## src/rtl/usb_rx_deserializer.sv

```systemverilog
// usb_rx_deserializer: USB full-speed receive front-end (line decode, SYNC, NRZI, unstuff, bytes, EOP).
// Define USB_RX_CRC16_EN to check the CRC16 residual of DATA packets at EOP.
module usb_rx_deserializer #(
    parameter int MAX_BYTES = 1027
) (
    input  logic       clk,
    input  logic       rst,
    input  logic       bit_stb,
    input  logic       d_p,
    input  logic       d_n,
    output logic [7:0] rx_data,
    output logic       rx_valid,
    output logic       rx_active,
    output logic       rx_eop,
    output logic       rx_error,
    output logic [2:0] err_code
);
    localparam int BW = $clog2(MAX_BYTES + 2);
    localparam logic [BW-1:0] BYTE_LAST = BW'(MAX_BYTES);
    localparam logic [2:0] IDLE = 3'd0, HUNT = 3'd1, DATA = 3'd2, EOP = 3'd3, ERR_WAIT = 3'd4;
    logic [2:0] state, hunt_cnt, ones, bit_cnt, err;
    logic [6:0] hunt_sr, sr;
    logic [7:0] byte_nxt;
    logic [BW-1:0] byte_cnt;
    logic prev_j, jcnt, line_j, line_k, line_se0, dbit, sync_hit, crc_ok;
    assign line_j = d_p & ~d_n;
    assign line_k = ~d_p & d_n;
    assign line_se0 = ~d_p & ~d_n;
    assign dbit = line_j == prev_j;
    assign byte_nxt = {dbit, sr};
    assign sync_hit = {hunt_sr, dbit} == 8'h01;
    // abort reason for the current strobe; SE1 falls through as a stuff error
    assign err = state == DATA ?
                     (line_se0 ? ((bit_cnt != 3'd0 || byte_cnt == '0) ? 3'd2 : 3'd0)
                      : !(line_j || line_k) ? 3'd1
                      : ones == 3'd6 ? (dbit ? 3'd1 : 3'd0)
                      : bit_cnt != 3'd7 ? 3'd0
                      : byte_cnt == '0 ? (byte_nxt[7:4] == ~byte_nxt[3:0] ? 3'd0 : 3'd3)
                      : byte_cnt == BYTE_LAST ? 3'd4 : 3'd0)
                 : state == EOP ? (line_se0 ? 3'd0 : line_j ? (crc_ok ? 3'd0 : 3'd5) : 3'd2)
                 : 3'd0;
`ifdef USB_RX_CRC16_EN
    logic [15:0] crc;
    logic is_data, take;
    assign take = bit_stb && state == DATA && (line_j || line_k) && ones != 3'd6;
    always_ff @(posedge clk) begin
        if (rst) begin
            crc <= 16'hFFFF;
            is_data <= 1'b0;
        end else if (bit_stb && state == HUNT) begin
            crc <= 16'hFFFF;
        end else if (take) begin
            if (byte_cnt != '0) crc <= {crc[14:0], 1'b0} ^ ((dbit ^ crc[15]) ? 16'h8005 : 16'h0000);
            if (byte_cnt == '0 && bit_cnt == 3'd7) is_data <= &byte_nxt[1:0];
        end
    end
    assign crc_ok = !is_data || crc == 16'h800D;
`else
    assign crc_ok = 1'b1;
`endif
    always_ff @(posedge clk) begin
        if (rst) begin
            state <= IDLE;
            prev_j <= 1'b1;
            hunt_sr <= '0;
            hunt_cnt <= '0;
            ones <= '0;
            bit_cnt <= '0;
            sr <= '0;
            byte_cnt <= '0;
            jcnt <= 1'b0;
            rx_data <= '0;
            rx_valid <= 1'b0;
            rx_active <= 1'b0;
            rx_eop <= 1'b0;
            rx_error <= 1'b0;
            err_code <= '0;
        end else begin
            rx_valid <= 1'b0;
            rx_eop <= 1'b0;
            rx_error <= 1'b0;
            if (bit_stb) begin
                if (line_j || line_k) prev_j <= line_j;
                if (err != 3'd0) begin
                    state <= ERR_WAIT;
                    jcnt <= 1'b0;
                    rx_active <= 1'b0;
                    rx_error <= 1'b1;
                    err_code <= err;
                end else begin
                    case (state)
                        IDLE: if (line_k && prev_j) begin
                            state <= HUNT;
                            hunt_sr <= '0;
                            hunt_cnt <= 3'd1;
                        end
                        HUNT: if (line_se0) state <= IDLE;
                        else if (line_j || line_k) begin
                            hunt_sr <= {hunt_sr[5:0], dbit};
                            hunt_cnt <= hunt_cnt + 3'd1;
                            if (hunt_cnt == 3'd7) begin
                                state <= sync_hit ? DATA : IDLE;
                                rx_active <= sync_hit;
                                err_code <= sync_hit ? 3'd0 : err_code;
                                ones <= 3'd1;
                                bit_cnt <= '0;
                                byte_cnt <= '0;
                            end
                        end
                        DATA: if (line_se0) state <= EOP;
                        else if (ones == 3'd6) ones <= 3'd0;
                        else begin
                            ones <= dbit ? ones + 3'd1 : 3'd0;
                            sr <= byte_nxt[7:1];
                            bit_cnt <= bit_cnt + 3'd1;
                            if (bit_cnt == 3'd7) begin
                                rx_data <= byte_nxt;
                                rx_valid <= 1'b1;
                                byte_cnt <= byte_cnt + BW'(1);
                            end
                        end
                        EOP: if (line_j) begin
                            state <= IDLE;
                            rx_active <= 1'b0;
                            rx_eop <= 1'b1;
                        end
                        ERR_WAIT: begin
                            jcnt <= line_j;
                            if (line_j && jcnt) state <= IDLE;
                        end
                        default: state <= IDLE;
                    endcase
                end
            end
        end
    end
endmodule

```

## config.mk

```make
export PLATFORM = ihp-sg13g2
export DESIGN_NAME = usb_rx_deserializer
export DESIGN_NICKNAME = d
export VERILOG_FILES = /design/src/rtl/usb_rx_deserializer.sv
export SDC_FILE = /design/constraint.sdc
export NUM_CORES = 1
export LEC_CHECK = 0
export ABC_AREA = 1
export ABC_CLOCK_PERIOD_IN_PS = 4460
export BUFFER_PORTS_ARGS = -buffer_cell sg13g2_buf_2
export CORE_MARGIN = 20
export CORE_UTILIZATION = 40
export CTS_BUF_LIST = sg13g2_buf_2
export CTS_CLUSTER_DIAMETER = 50
export DETAILED_ROUTE_END_ITERATION = 6
export PLACE_DENSITY = 0.64
export SYNTH_ARGS = -nofsm -noshare
export SYNTH_HDL_FRONTEND = slang
export SYNTH_SLANG_ARGS = --single-unit
```

## constraint.sdc

```tcl
create_clock -name clk -period 4.46 [get_ports clk]
set_input_delay 0.223 -clock clk [delete_from_list [all_inputs] [get_ports clk]]
set_output_delay 0.223 -clock clk [all_outputs]
set_load 0.01 [all_outputs]
```

======== Word-level counts from Yosys, hierarchy flattened ========
Index checks and enable logic that the tools add are counted.
operators by class
  reductions and logical operators ........ 30
  multiplexer cells ....................... 67
  order comparisons ....................... 0
  bitwise gates (word level) .............. 12
  div/mod/pow operators ................... 0
  equality and inequality tests ........... 29
  add/sub/neg operators ................... 4
  shift operators ......................... 0
  multipliers ............................. 0
operators with widths
  kind                                                                    count
  3-bit two-way mux                                                       34
  11-bit two-way mux                                                      6
  6-bit AND reduction                                                     4
  11-bit one-hot mux with 2 select lines                                  1
  7-bit two-way mux                                                       3
  3-bit != test (second input constant)                                   6
  3-bit one-hot mux with 2 select lines                                   3
  3-bit one-hot mux with 5 select lines                                   1
  7-bit one-hot mux with 2 select lines                                   1
  7-bit AND reduction                                                     2
  2-bit nonzero test                                                      7
  3-bit equality test (second input constant)                             4
  2-bit two-way mux                                                       6
  2-bit != test (second input constant)                                   6
  11-bit by 1-bit adder with 11-bit output (second input constant)        1
  11-bit equality test (second input constant)                            1
  11-bit zero test                                                        1
  1-bit two-way mux                                                       11
  3-bit by 1-bit adder with 3-bit output (second input constant)          3
  9-bit AND reduction                                                     1
  3-bit nonzero test                                                      3
  8-bit by 1-bit equality test with 1-bit output (second input constant)  1
  4-bit != test (second input constant)                                   2
  1-bit NOT                                                               8
  other kinds (18)                                                        26
storage, ports and cells
  memory bits (read-only) ................. 0
  memories ................................ 0
  bits in latches ......................... 0
  output and inout bits ................... 15
  input port bits ......................... 5
  memory bits (writable) .................. 0
  register bits after elaboration ......... 54
  logic and storage cells ................. 157

======== Longest topological paths before layout ========
Gate-level depths: netlist of run 1.
  depth in word-level cells ............... 14
  depth in mapped cells ................... 18
  gate-level depth less buffers ........... 18

======== Worst setup path after synthesis of run 1 ========
Ideal clock, no wire load.
  path kind ............................... input port to flip-flop
  start ................................... input d_n
  end ..................................... register byte_cnt[1]
  setup time .............................. 0.118 ns
  stages on the path ...................... 16
  setup slack ............................. 2.988 ns
  arrival time ............................ 1.354 ns
  data required time ...................... 4.342 ns
  buffers on the path ..................... 1
  cells stage by stage .................... inv_4 nand3_1 nand2_2 nand2_1 nand2_1 nand2_2 nand3_1 nand2_2 nor2b_2 nand2_2 nor3_2 nand2_2 nor2b_1 buf_2 nand2_1 nor2b_1
on the way
  cells in the longest elaborated chain, start to end .. 14
  elaborated cells on any way between the ends .. 24
  those cells by class .................... eq/ne (5); mux (11); bitwise (5); reduce/logical (3)
RTL lines
  what                               line    text
  start, declared                    10      input logic d_n,
  1-bit NOT                          26, 28
  1-bit bitwise AND                  26      assign line_j = d_p & ~d_n;
  1-bit equality test                29      assign dbit = line_j == prev_j;
  4-bit equality test                38      : byte_cnt == '0 ? (byte_nxt[7:4] == ~byte_nxt[3:0] ? 3'd0 : 3'd3)
  2-bit two-way mux                  38
  3-bit two-way mux                  38
  3-bit two-way mux                  37      : bit_cnt != 3'd7 ? 3'd0
  3-bit two-way mux                  36      : ones == 3'd6 ? (dbit ? 3'd1 : 3'd0)
  3-bit two-way mux                  35      : !(line_j || line_k) ? 3'd1
  3-bit two-way mux                  34      (line_se0 ? ((bit_cnt != 3'd0 || byte_cnt == '0) ? 3'd2 : 3'd0)
  3-bit two-way mux                  33      assign err = state == DATA ?
  3-bit nonzero test                 84      if (err != 3'd0) begin
  1-bit NOT (no line)                -
  9-bit AND reduction (no line) (*)  -
  end signal, assigned               119     byte_cnt <= byte_cnt + BW'(1);
  end, declared                      24      logic [BW-1:0] byte_cnt;
Every way passes the cells marked *; elsewhere a longest branch is shown, timed or not.
A chain may end at the register's enable or synchronous reset.

======== Final worst setup path of run 1 ========
  start ................................... register state[0]
  end ..................................... register byte_cnt[7]
on the way
  cells in the longest elaborated chain, start to end .. 6
  elaborated cells on any way between the ends .. 16
  those cells by class .................... eq/ne (9); mux (3); bitwise (1); reduce/logical (3)
RTL lines
  what                                            line  text
  start, declared                                 21    logic [2:0] state, hunt_cnt, ones, bit_cnt, err;
  start signal, assigned                          102   state <= sync_hit ? DATA : IDLE;
  3-bit by 2-bit equality test with 1-bit output  40    : state == EOP ? (line_se0 ? 3'd0 : line_j ? (crc_ok ? 3'd0 : 3'd5) : 3'd2)
  2-bit two-way mux                               40
  3-bit two-way mux                               33
  3-bit nonzero test                              84
  1-bit NOT (no line)                             -
  9-bit AND reduction (no line)                   -
Several ways; a longest one is shown, not always the timed one.

==> key figures, run 1 <==
Synth
  • Synthesized cell area: 0.00565 mm^2
  • Largest area contributor in the netlist: dfrbpq_1
  • Post-synthesis average cell area: 13.2 um^2
  • Register area share after synthesis: 0.468
  • Cells after synthesis: 428
  • Post-synthesis register bit count: 54
  • Dominant cells by area after synthesis: dfrbpq_1 (47%), nand2_1 (14%), nor2_1 (6.5%)
  • Simple-gate share of the synthesized area: 0.376
  • Compound-Gate Fraction of Synth Area: 0.0819
  • Post-synthesis cell type count: 23
  • Largest family of logic cells by synthesized area: simple AND/OR/NAND/NOR gates
  • Xor/xnor cell area share of the yosys netlist: 0.0103
  • Mux cell area share after synthesis: 0
  • YS warnings: 1
  • Top cell type's share of synthesized area: 0.468

Worst setup path
  • CP Class: flip-flop to flip-flop
  • Arr. time, crit path: 2.12 ns
  • CP Buf/Inv Count: 2
  • Crit path max fanout: 7
  • CP max-delay cell: nor3_2
  • Most frequent CP cell: nand2_2
  • Slowest stage delay, CP: 0.23 ns
  • Crit-path cells: nor2_1 -> nand2_2 -> buf_1 -> nor2b_1 -> a21oi_1 -> nand2_2 -> nor2b_2 -> nand2_2 -> nor3_2 -> nand2_2 -> nor2b_1 -> buf_1 -> nand2_1 -> nor2b_1
  • Critical Path Source Type: flip-flop
  • Reg2reg setup slack: 2.50 ns
  • RR Startpoint: state[0]
  • Crit end category: flip-flop
  • Setup crit start: state[0]
  • CP top delay family: simple AND/OR/NAND/NOR gates
  • WP data required: 4.62 ns
  • Reg2reg end: byte_cnt[7]
  • Reg2reg path depth: 14

STA
  • Crit path time final: 1.96 ns
  • Fmax: 510 MHz
  • Worst setup slack after layout: 2.50 ns
  • Setup total negative slack: 0 ns
  • Worst-margin pin slew: 0.265 ns
  • Clk_skew: 0.0141 ns
  • Tcrit/Tclk final: 0.439
  • Hold Violations, Final: 0
  • Setup-failing EPs final: 0
  • Final Hold Slack: 0.112 ns
  • Max-slew headroom: 0.894
  • RSZ-0062 raised after global routing: no
  • Final Slew Violations: 0
  • Max-fanout violation count: 0

Clocking
  • Clock sinks: 54
  • Hold Buf Count CTS: 0
  • CTS Root Cell: buf_2
  • CTS tree: done
  • CTS buffer count: 9
  • # resized after CTS: 0
  • Clock tree buffer depth: 2
  • Clk pin slew, worst setup/hold paths: 0.07 ns
  • Clock H-tree levels: 3
  • Clk Latency, worst-skew pair: 0.28 ns
  • Post-CTS setup buffer count: 0

Cells and area
  • Most common cell after layout, fill and taps aside: nand2_1
  • Commonest cells after routing, fill and taps aside: nand2_1 (111), dfrbpq_1 (54), tiehi (54)
  • Share of cells above drive strength 1: 0.0833
  • N_diodes: 0
  • Synthesis-to-layout area growth: 12.0%
  • Post-route insts no fill: 516
  • Fillers: 829
  • Layout Nets: 521

Hold path
  • Worst hold path stage count: 2
  • Min-Delay Startpoint: rst
  • Hold Crit Class: input port to flip-flop
  • Hold Path Sink: rx_data[0]

Die
  • # rows: 30
  • Tapcells inserted: 0
  • Starting Density: 0.420
  • Die ar.: 0.0252 mm^2
  • Die span in x: 159 um
  • Die Y: 159 um
  • I/O pin cnt: 20
  • Core ar.: 0.0134 mm^2

Placement
  • RD Place Congestion: 0.490
  • Cells after DPL: 505
  • Detailed placement HPWL: 7520 um
  • Dpl ws: 2.44 ns
  • Port bufs: 19

Routing
  • Wirelength per Cell: 18.5 um
  • Antenna Nets Post-Route: 0
  • DR vias/cell: 5.29
  • First-pass DRT Iterations: 4
  • Drt total wl: 9530 um
  • Detailed-route DRC error count: 0
  • Routed vias: 2729
  • Starting DRC count in detailed routing: 139

Flow run
  • Max Cap Viol: 0

Pwr
  • Pleak: 461 nW
  • Pwr dens: 176 mW/mm^2
  • Peak VDD IR: 0.00269 V

Global route
  • Initial antenna violation count: 0
  • Vias in the first global route: 2705
  • First-pass GRT wire length: 15700 um
  • Tot GR Track Use: 0.0523
  • Grt total ovfl: 0
  • Pin count of the biggest net entering global routing: 9

Status
  • Status: complete, no violations
-- layer usage --
layer | GRT usage | vias up | wire, um | share of wire
Metal1 | - | 1519 | - | -
Metal2 | 0.135 | 1152 | 5150 | 0.54
Metal3 | 0.0797 | 58 | 4080 | 0.43
Metal4 | 0.00125 | 0 | 300 | 0.031
Metal5 | 0 | - | 0 | 0
-- cell usage after synthesis --
master,n
o21ai_1,15
nor2_2,2
and3_1,1
tiehi,1
nand3b_1,2
buf_2,4
nand4_1,6
dfrbpq_1,54
xnor2_1,4
nand2_2,8
nor2b_1,24
nand2b_1,3
nor3_2,1
nor2_1,51
nor2b_2,2
nand3_1,40
inv_1,44
nor4_1,2
nand2_1,111
inv_4,2
nor3_1,7
buf_1,8
a21oi_1,36
-- final cells by class --
type / instances / area [um^2] / area share
clock buffers: 9 / 81.6 / 0.0129
clock inverters: 2 / 10.9 / 0.00172
inverters: 46 / 261 / 0.0413
multi-input cells: 315 / 2640 / 0.418
flip-flops and latches: 54 / 2650 / 0.418
tie cells: 54 / 392 / 0.0619
repair buffers: 36 / 296 / 0.0467
-- kinds of logic after synthesis --
logic type             after synthesis
XOR/XNOR                             4
AO/OA/AOI/OAI                       51
AND/OR/NAND/NOR                    260
other                                1
flip-flops                          54
buffers and inverters               58
-- flip-flops by register name (all words and copies together), names as in the netlist --
register   flops
byte_cnt      11
rx_data        8
hunt_sr        7
sr             7
bit_cnt        3
err_code       3
hunt_cnt       3
ones           3
state          3
jcnt           1
prev_j         1
rx_active      1
rx_eop         1
rx_error       1
rx_valid       1
-- worst max path at each step --
| stage | slack [ns] | endpoint | depth (start not counted) |
|---|---|---|---|
| floorplan | 2.99 | byte_cnt[1] | 16 |
| global placement | 2.48 | byte_cnt[2] | 15 |
| detailed placement | 2.44 | byte_cnt[2] | 15 |
| CTS | 2.52 | byte_cnt[2] | 14 |
| global route | 2.28 | byte_cnt[2] | 14 |
| finish | 2.50 | byte_cnt[7] | 14 |
-- report_power, final --
group / internal, mW / switching (mW) / total [mW]
sequential: 0.720 / 0.0263 / 0.746
combinational: 0.0825 / 0.146 / 0.229
clock: 0.0416 / 0.101 / 0.143
total: 0.844 / 0.273 / 1.12
-- stage by stage --
| step | util | cell area [um^2] | power [mW] |
|---|---|---|---|
| 5_1_grt | 0.471 | 6330 | 1.18 |
| 4_1_cts | 0.471 | 6330 | 1.13 |
| 3_5_place_dp | 0.464 | 6240 | 0.991 |
| 2_1_floorplan | - | 6040 | 0.930 |
| 6_report | 0.471 | 6330 | 1.12 |
| 3_3_place_gp | 0.464 | 6240 | 0.988 |
Note: power is estimated with default switching activity, not from simulation.
==> run 2: changes to the inputs <==
--- a/config.mk
+++ b/config.mk
@@ -6,7 +6,7 @@
 export NUM_CORES = 1
 export LEC_CHECK = 0
 export ABC_AREA = 1
-export ABC_CLOCK_PERIOD_IN_PS = 4460
+export ABC_CLOCK_PERIOD_IN_PS = 2050
 export BUFFER_PORTS_ARGS = -buffer_cell sg13g2_buf_2
 export CORE_MARGIN = 20
 export CORE_UTILIZATION = 40
==> constraint.sdc (replaced) <==
create_clock -name clk -period 2.05 [get_ports clk]
set_input_delay 0.1025 -clock clk [delete_from_list [all_inputs] [get_ports clk]]
set_output_delay 0.1025 -clock clk [all_outputs]
set_load 0.01 [all_outputs]
==> run 2 against run 1 <==
Sequential cell count is the same. Hold slack lost 0.045 ns. Critical path type unchanged. Core utilization grew 0.38 points. Total power grew 120%. Sequential power grew 120%. Highest routed layer is now Metal5. Critical endpoint is now hunt_sr[3]. Die area is the same.
==> key figures, run 2 (synthesized netlist as in run 1, its figures left out) <==
Status
  • Status: complete, no violations

Die
  • Die ar.: 0.0252 mm^2 (unchanged)
  • I/O pin cnt: 20 (unchanged)
  • Starting Density: 0.420 (unchanged)
  • Die Y: 159 um (unchanged)
  • Die span in x: 159 um (unchanged)
  • # rows: 30 (unchanged)
  • Core ar.: 0.0134 mm^2 (unchanged)
  • Tapcells inserted: 0 (unchanged)

Hold path
  • Worst hold path stage count: 3 (+1)
  • Min-Delay Startpoint: bit_stb
  • Hold Path Sink: prev_j
  • Hold Crit Class: input port to flip-flop

Worst setup path
  • CP Class: flip-flop to flip-flop
  • Critical Path Source Type: flip-flop
  • Reg2reg setup slack: 0.16 ns (-2.34 ns)
  • Crit path max fanout: 7 (unchanged)
  • Reg2reg end: hunt_sr[3]
  • RR Startpoint: prev_j
  • Crit end category: flip-flop
  • Reg2reg path depth: 15 (+1)
  • WP data required: 2.20 ns (-2.42 ns)
  • Arr. time, crit path: 2.05 ns (-0.07 ns)

STA
  • RSZ-0062 raised after global routing: yes
  • Max-slew headroom: 0.890 (-0.00418)
  • Setup-failing EPs final: 0 (unchanged)
  • Crit path time final: 1.89 ns (-0.0677 ns)
  • Final Slew Violations: 0 (unchanged)
  • Tcrit/Tclk final: 0.923 (+0.484)
  • Fmax: 528 MHz (+3.6%)
  • Worst-margin pin slew: 0.275 ns (+0.0105 ns)
  • Hold Violations, Final: 0 (unchanged)
  • Clk_skew: 0.00811 ns (-0.00600 ns)
  • Max-fanout violation count: 0 (unchanged)

Global route
  • First-pass GRT wire length: 16000 um (+1.7%)
  • Initial antenna violation count: 0 (unchanged)
  • Tot GR Track Use: 0.0530 (+0.000658)
  • Grt total ovfl: 0 (unchanged)
  • Vias in the first global route: 2821 (+4.3%)
  • Pin count of the biggest net entering global routing: 9 (unchanged)

Cells and area
  • Synthesis-to-layout area growth: 12.9%
  • Share of cells above drive strength 1: 0.0883 (+0.00496)
  • Top flop regs: byte_cnt: 11 flops, rx_data: 8 flops
  • Largest register FFs: 11 (unchanged)
  • Commonest cells after routing, fill and taps aside: nand2_1 (111), dfrbpq_1 (54), tiehi (54)
  • Fillers: 855 (+3.1%)
  • Most common cell after layout, fill and taps aside: nand2_1
  • Largest Register: byte_cnt
  • N_diodes: 0 (unchanged)
  • Layout Nets: 526 (+0.96%)
  • Post-route cell area: 0.00638 mm^2 (+0.80%)

Clocking
  • Clk pin slew, worst setup/hold paths: 0.08 ns (about the same)
  • Clock H-tree levels: 3 (unchanged)
  • CTS buffer count: 9 (unchanged)
  • Clk Latency, worst-skew pair: 0.27 ns (about the same)
  • Clock tree buffer depth: 2 (unchanged)
  • CTS Root Cell: buf_2
  • CTS tree: done
  • Clock sinks: 54 (unchanged)

Pwr
  • Pwr dens: 383 mW/mm^2 (+120%)
  • Peak VDD IR: 0.00464 V (+72%)
  • Pleak: 452 nW (-1.9%)
  • Pwr Total: 2.44 mW (+120%)

Flow run
  • Max Cap Viol: 0 (unchanged)

Routing
  • DR vias/cell: 5.39 (+1.9%)
  • Wirelength per Cell: 18.5 um (+0.30%)
  • Starting DRC count in detailed routing: 82 (-41%)
  • First-pass DRT Iterations: 4 (unchanged)
  • Detailed-route DRC error count: 0 (unchanged)
  • Antenna Nets Post-Route: 0 (unchanged)
  • Routed vias: 2808 (+2.9%)
  • Drt total wl: 9650 um (+1.3%)

Placement
  • Detailed placement HPWL: 7500 um (-0.21%)
  • Dpl cell area: 0.00624 mm^2 (about the same)
  • Port bufs: 19 (unchanged)
  • RD Place Congestion: 0.492 (+0.45%)
==> run 2: cell types whose count changed in the layout (fill, tap and decap cells not counted), sizes merged <==
cell / before / now
buf: 45 / 49
dlygate4sd3: 0 / 1
==> run 2: cell type report <==
class	instances	area, um^2	area share
clock buffers	9	81.6	0.0128
repair buffers	41	347	0.0543
clock inverters	2	10.9	0.00171
multi-input cells	315	2640	0.414
flip-flops and latches	54	2650	0.415
inverters	46	261	0.0409
tie cells	54	392	0.0614
==> run 2: worst max-delay path: stages (launching register included) <==
cell and delay (ns):
dfrbpq_1 0.22, nand3_1 0.12, nand2_2 0.12, nand2_1 0.07, nand2_1 0.05, nand2_2 0.05
nand2_1 0.04, nand2_1 0.05, nand2_1 0.11, nand2_2 0.14, nor3_2 0.22, buf_1 0.14
nand2_1 0.16, buf_1 0.18, nand2_1 0.05, a21oi_1 0.06
==> run 2: where the power goes <==
part / switching, mW / internal [mW]
combinational: 0.323 / 0.186
clock: 0.222 / 0.0907
sequential: 0.0566 / 1.57
==> run 2: how the worst max path moves through the flow <==
stage,cells after the start,to,start
detailed placement,18,byte_cnt[5],d_n
floorplan,15,byte_cnt[1],prev_j
finish,15,hunt_sr[3],prev_j
global route,16,byte_cnt[6],prev_j
CTS,15,byte_cnt[5],prev_j
global placement,18,byte_cnt[8],d_n
==> run 2: what timing repair did <==
item,CTS,global route
hold buffers,1,0
setup buffers,0,4
resized for setup,0,1
hold endpoints to repair,2,0
setup endpoints to repair,0,8
==> run 2: metrics by stage <==
step / std cells / hold WS, ns / setup WS (ns) / setup TNS [ns] / utilization
4_1_cts: 517 / 0.0504 / 0.147 / 0 / 0.472
3_5_place_dp: 505 / 0.279 / 0.151 / 0 / 0.464
5_1_grt: 521 / 0.0320 / -0.0195 / -0.0284 / 0.475
2_1_floorplan: 481 / 0.224 / 0.633 / 0 / -
3_3_place_gp: 505 / 0.278 / 0.222 / 0 / 0.464
6_report: 521 / 0.0673 / 0.158 / 0 / 0.475
==> run 2: per-layer routing <==
layer	track usage	share of wire	routed length (um)
Metal3	0.0802	0.42	4030
Metal5	0	0.0057	55
Metal4	0.00125	0.031	296
Metal2	0.138	0.55	5260
==> run 3: changes to the inputs <==
--- a/config.mk
+++ b/config.mk
@@ -8,6 +8,7 @@
 export ABC_AREA = 1
 export ABC_CLOCK_PERIOD_IN_PS = 2050
 export BUFFER_PORTS_ARGS = -buffer_cell sg13g2_buf_2
+export CORE_ASPECT_RATIO = 0.7
 export CORE_MARGIN = 20
 export CORE_UTILIZATION = 40
 export CTS_BUF_LIST = sg13g2_buf_2
==> run 3 against run 2 <==
Sequential share of layout area shrank 0.19 points. Count of clock-buffer cells in the layout is the same. Global-route usage grew 0.078 points. Cell area grew 0.46%. Core utilization grew 0.44 points. Worst setup slack gained 0.051 ns. Non-clock buffer count grew 2. Fmax grew 2.8%. Critical path depth is the same. Routed wire length grew 1.8%. Clock power is essentially flat. Largest power group unchanged. Highest routed layer is now Metal4.
==> key figures, run 3 (synthesized netlist as in run 1, its figures left out) <==
Status
  • Status: complete, no violations

Clocking
  • Clk Latency, worst-skew pair: 0.28 ns (about the same)
  • Clock H-tree levels: 3 (unchanged)
  • CTS Root Cell: buf_2
  • CTS tree: done
  • CTS buffer count: 9 (unchanged)
  • Clock sinks: 54 (unchanged)
  • Clock tree buffer depth: 2 (unchanged)
  • Clk pin slew, worst setup/hold paths: 0.07 ns (about the same)

Routing
  • Routed vias: 2817 (+0.32%)
  • Wirelength per Cell: 18.8 um (+1.4%)
  • First-pass DRT Iterations: 5 (+1)
  • Detailed-route DRC error count: 0 (unchanged)
  • DR vias/cell: 5.39 (about the same)
  • Starting DRC count in detailed routing: 109 (+33%)
  • Drt total wl: 9820 um (+1.8%)
  • Antenna Nets Post-Route: 0 (unchanged)

Cells and area
  • Largest Register: byte_cnt
  • Largest register FFs: 11 (unchanged)
  • Register Area: 0.00265 mm^2 (unchanged)
  • Fillers: 846 (-1.1%)
  • Post-route cell area: 0.00641 mm^2 (+0.46%)
  • Share of cells above drive strength 1: 0.0899 (+0.00157)
  • Commonest cells after routing, fill and taps aside: nand2_1 (111), dfrbpq_1 (54), tiehi (54)
  • Top flop regs: byte_cnt: 11 flops, rx_data: 8 flops
  • Synthesis-to-layout area growth: 13.4%
  • Most common cell after layout, fill and taps aside: nand2_1
  • Layout Nets: 528 (+0.38%)
  • N_diodes: 0 (unchanged)
  • Multi-input gate area: 0.00265 mm^2 (+0.14%)

Pwr
  • Pleak: 447 nW (-1.2%)
  • Pwr dens: 383 mW/mm^2 (about the same)
  • Peak VDD IR: 0.00422 V (-9.1%)

Die
  • Die ar.: 0.0254 mm^2 (+0.60%)
  • Die span in x: 182 um (+15%)
  • Core ar.: 0.0134 mm^2 (-0.47%)
  • Starting Density: 0.422 (+0.00200)
  • Tapcells inserted: 0 (unchanged)
  • I/O pin cnt: 20 (unchanged)
  • # rows: 25 (-17%)
  • Die Y: 139 um (-12%)

Placement
  • Dpl cell area: 0.00626 mm^2 (+0.29%)
  • Detailed placement HPWL: 7670 um (+2.2%)
  • Port bufs: 19 (unchanged)
  • RD Place Congestion: 0.471 (-4.2%)

Worst setup path
  • WP data required: 2.19 ns (about the same)
  • Critical Path Source Type: flip-flop
  • Arr. time, crit path: 1.99 ns (-0.06 ns)
  • Crit end category: flip-flop
  • Crit path max fanout: 7 (unchanged)
  • CP Class: flip-flop to flip-flop

STA
  • Setup total negative slack: 0 ns (unchanged)
  • Crit path time final: 1.84 ns (-0.0509 ns)
  • Max-fanout violation count: 0 (unchanged)
  • RSZ-0062 raised after global routing: no
  • Worst-margin pin slew: 0.291 ns (+0.0157 ns)
  • Clk_skew: 0.0234 ns (+0.0153 ns)
  • Hold Violations, Final: 0 (unchanged)
  • Final Slew Violations: 0 (unchanged)
  • Max-slew headroom: 0.884 (-0.00628)
  • Fmax: 543 MHz (+2.8%)
  • Tcrit/Tclk final: 0.898 (-0.0248)
  • Setup-failing EPs final: 0 (unchanged)

Global route
  • Vias in the first global route: 2781 (-1.4%)
  • Pin count of the biggest net entering global routing: 9 (unchanged)
  • Grt total ovfl: 0 (unchanged)
  • Initial antenna violation count: 0 (unchanged)
  • Tot GR Track Use: 0.0538 (+0.000784)
  • First-pass GRT wire length: 16100 um (+0.54%)

Hold path
  • Hold Crit Class: input port to flip-flop

Flow run
  • Max Cap Viol: 0 (unchanged)
## run 3: repair_timing
action / 4_1_cts / 5_1_grt
endpoints found under the hold margin: 2 / 0
setup buffers: 0 / 5
gates resized for setup: 0 / 2
hold buffers: 1 / 0
setup endpoints to repair: 0 / 8
## run 3: layout make-up
class	instances	area share
Clock buffer	9	0.0127
Clock inverter	2	0.00170
Inverter	46	0.0408
Multi-Input combinational cell	315	0.413
Sequential cell	54	0.413
Tie cell	54	0.0611
Timing Repair Buffer	43	0.0580
## run 3: worst max-delay path: stages, from the launching register on
cell and delay [ns]:
dfrbpq_1 0.22, nand3_1 0.12, nand2_2 0.13, nand2_1 0.07, nand2_1 0.05, nand2_2 0.05, nand3_1 0.05, nand2_2 0.06
nor2b_2 0.09, nand2_2 0.11, nor3_2 0.20, buf_1 0.14, nand2_1 0.19, buf_4 0.15, nand2_1 0.04, a21oi_1 0.06
## run 3: final timing paths
check	startpoint	end	slack, ns	cells after the start
setup / recovery	prev_j	hunt_sr[4]	0.21	15
setup reg to reg	prev_j	hunt_sr[4]	0.21	15
hold reg to reg	ones[2]	ones[2]	0.29	2
hold / removal	bit_stb	prev_j	0.08	3
## run 3: through the flow
stage | total power, mW | std cells | hold slack, ns | utilization | setup WS (ns)
after floorplan | 2.02 | 481 | 0.224 | - | 0.633
after global placement | 2.15 | 506 | 0.267 | 0.468 | 0.204
after detailed placement | 2.16 | 506 | 0.269 | 0.468 | 0.134
after CTS | 2.47 | 518 | 0.0580 | 0.476 | 0.135
after global routing | 2.58 | 523 | 0.0510 | 0.479 | 0.0259
final | 2.46 | 523 | 0.0805 | 0.479 | 0.208
## run 3: where the power goes
part | internal [mW] | switching [mW] | total, mW
logic | 0.191 | 0.324 | 0.515
registers | 1.56 | 0.0586 | 1.62
clock network | 0.0908 | 0.226 | 0.317
total | 1.85 | 0.608 | 2.46
## run 3: layer usage
metal	track usage	routed length (um)	vias to the layer above
Metal1	-	-	1542
Metal2	0.124	4960	1223
Metal3	0.0943	4680	52
Metal4	0	179	0
Metal5	0	0	-
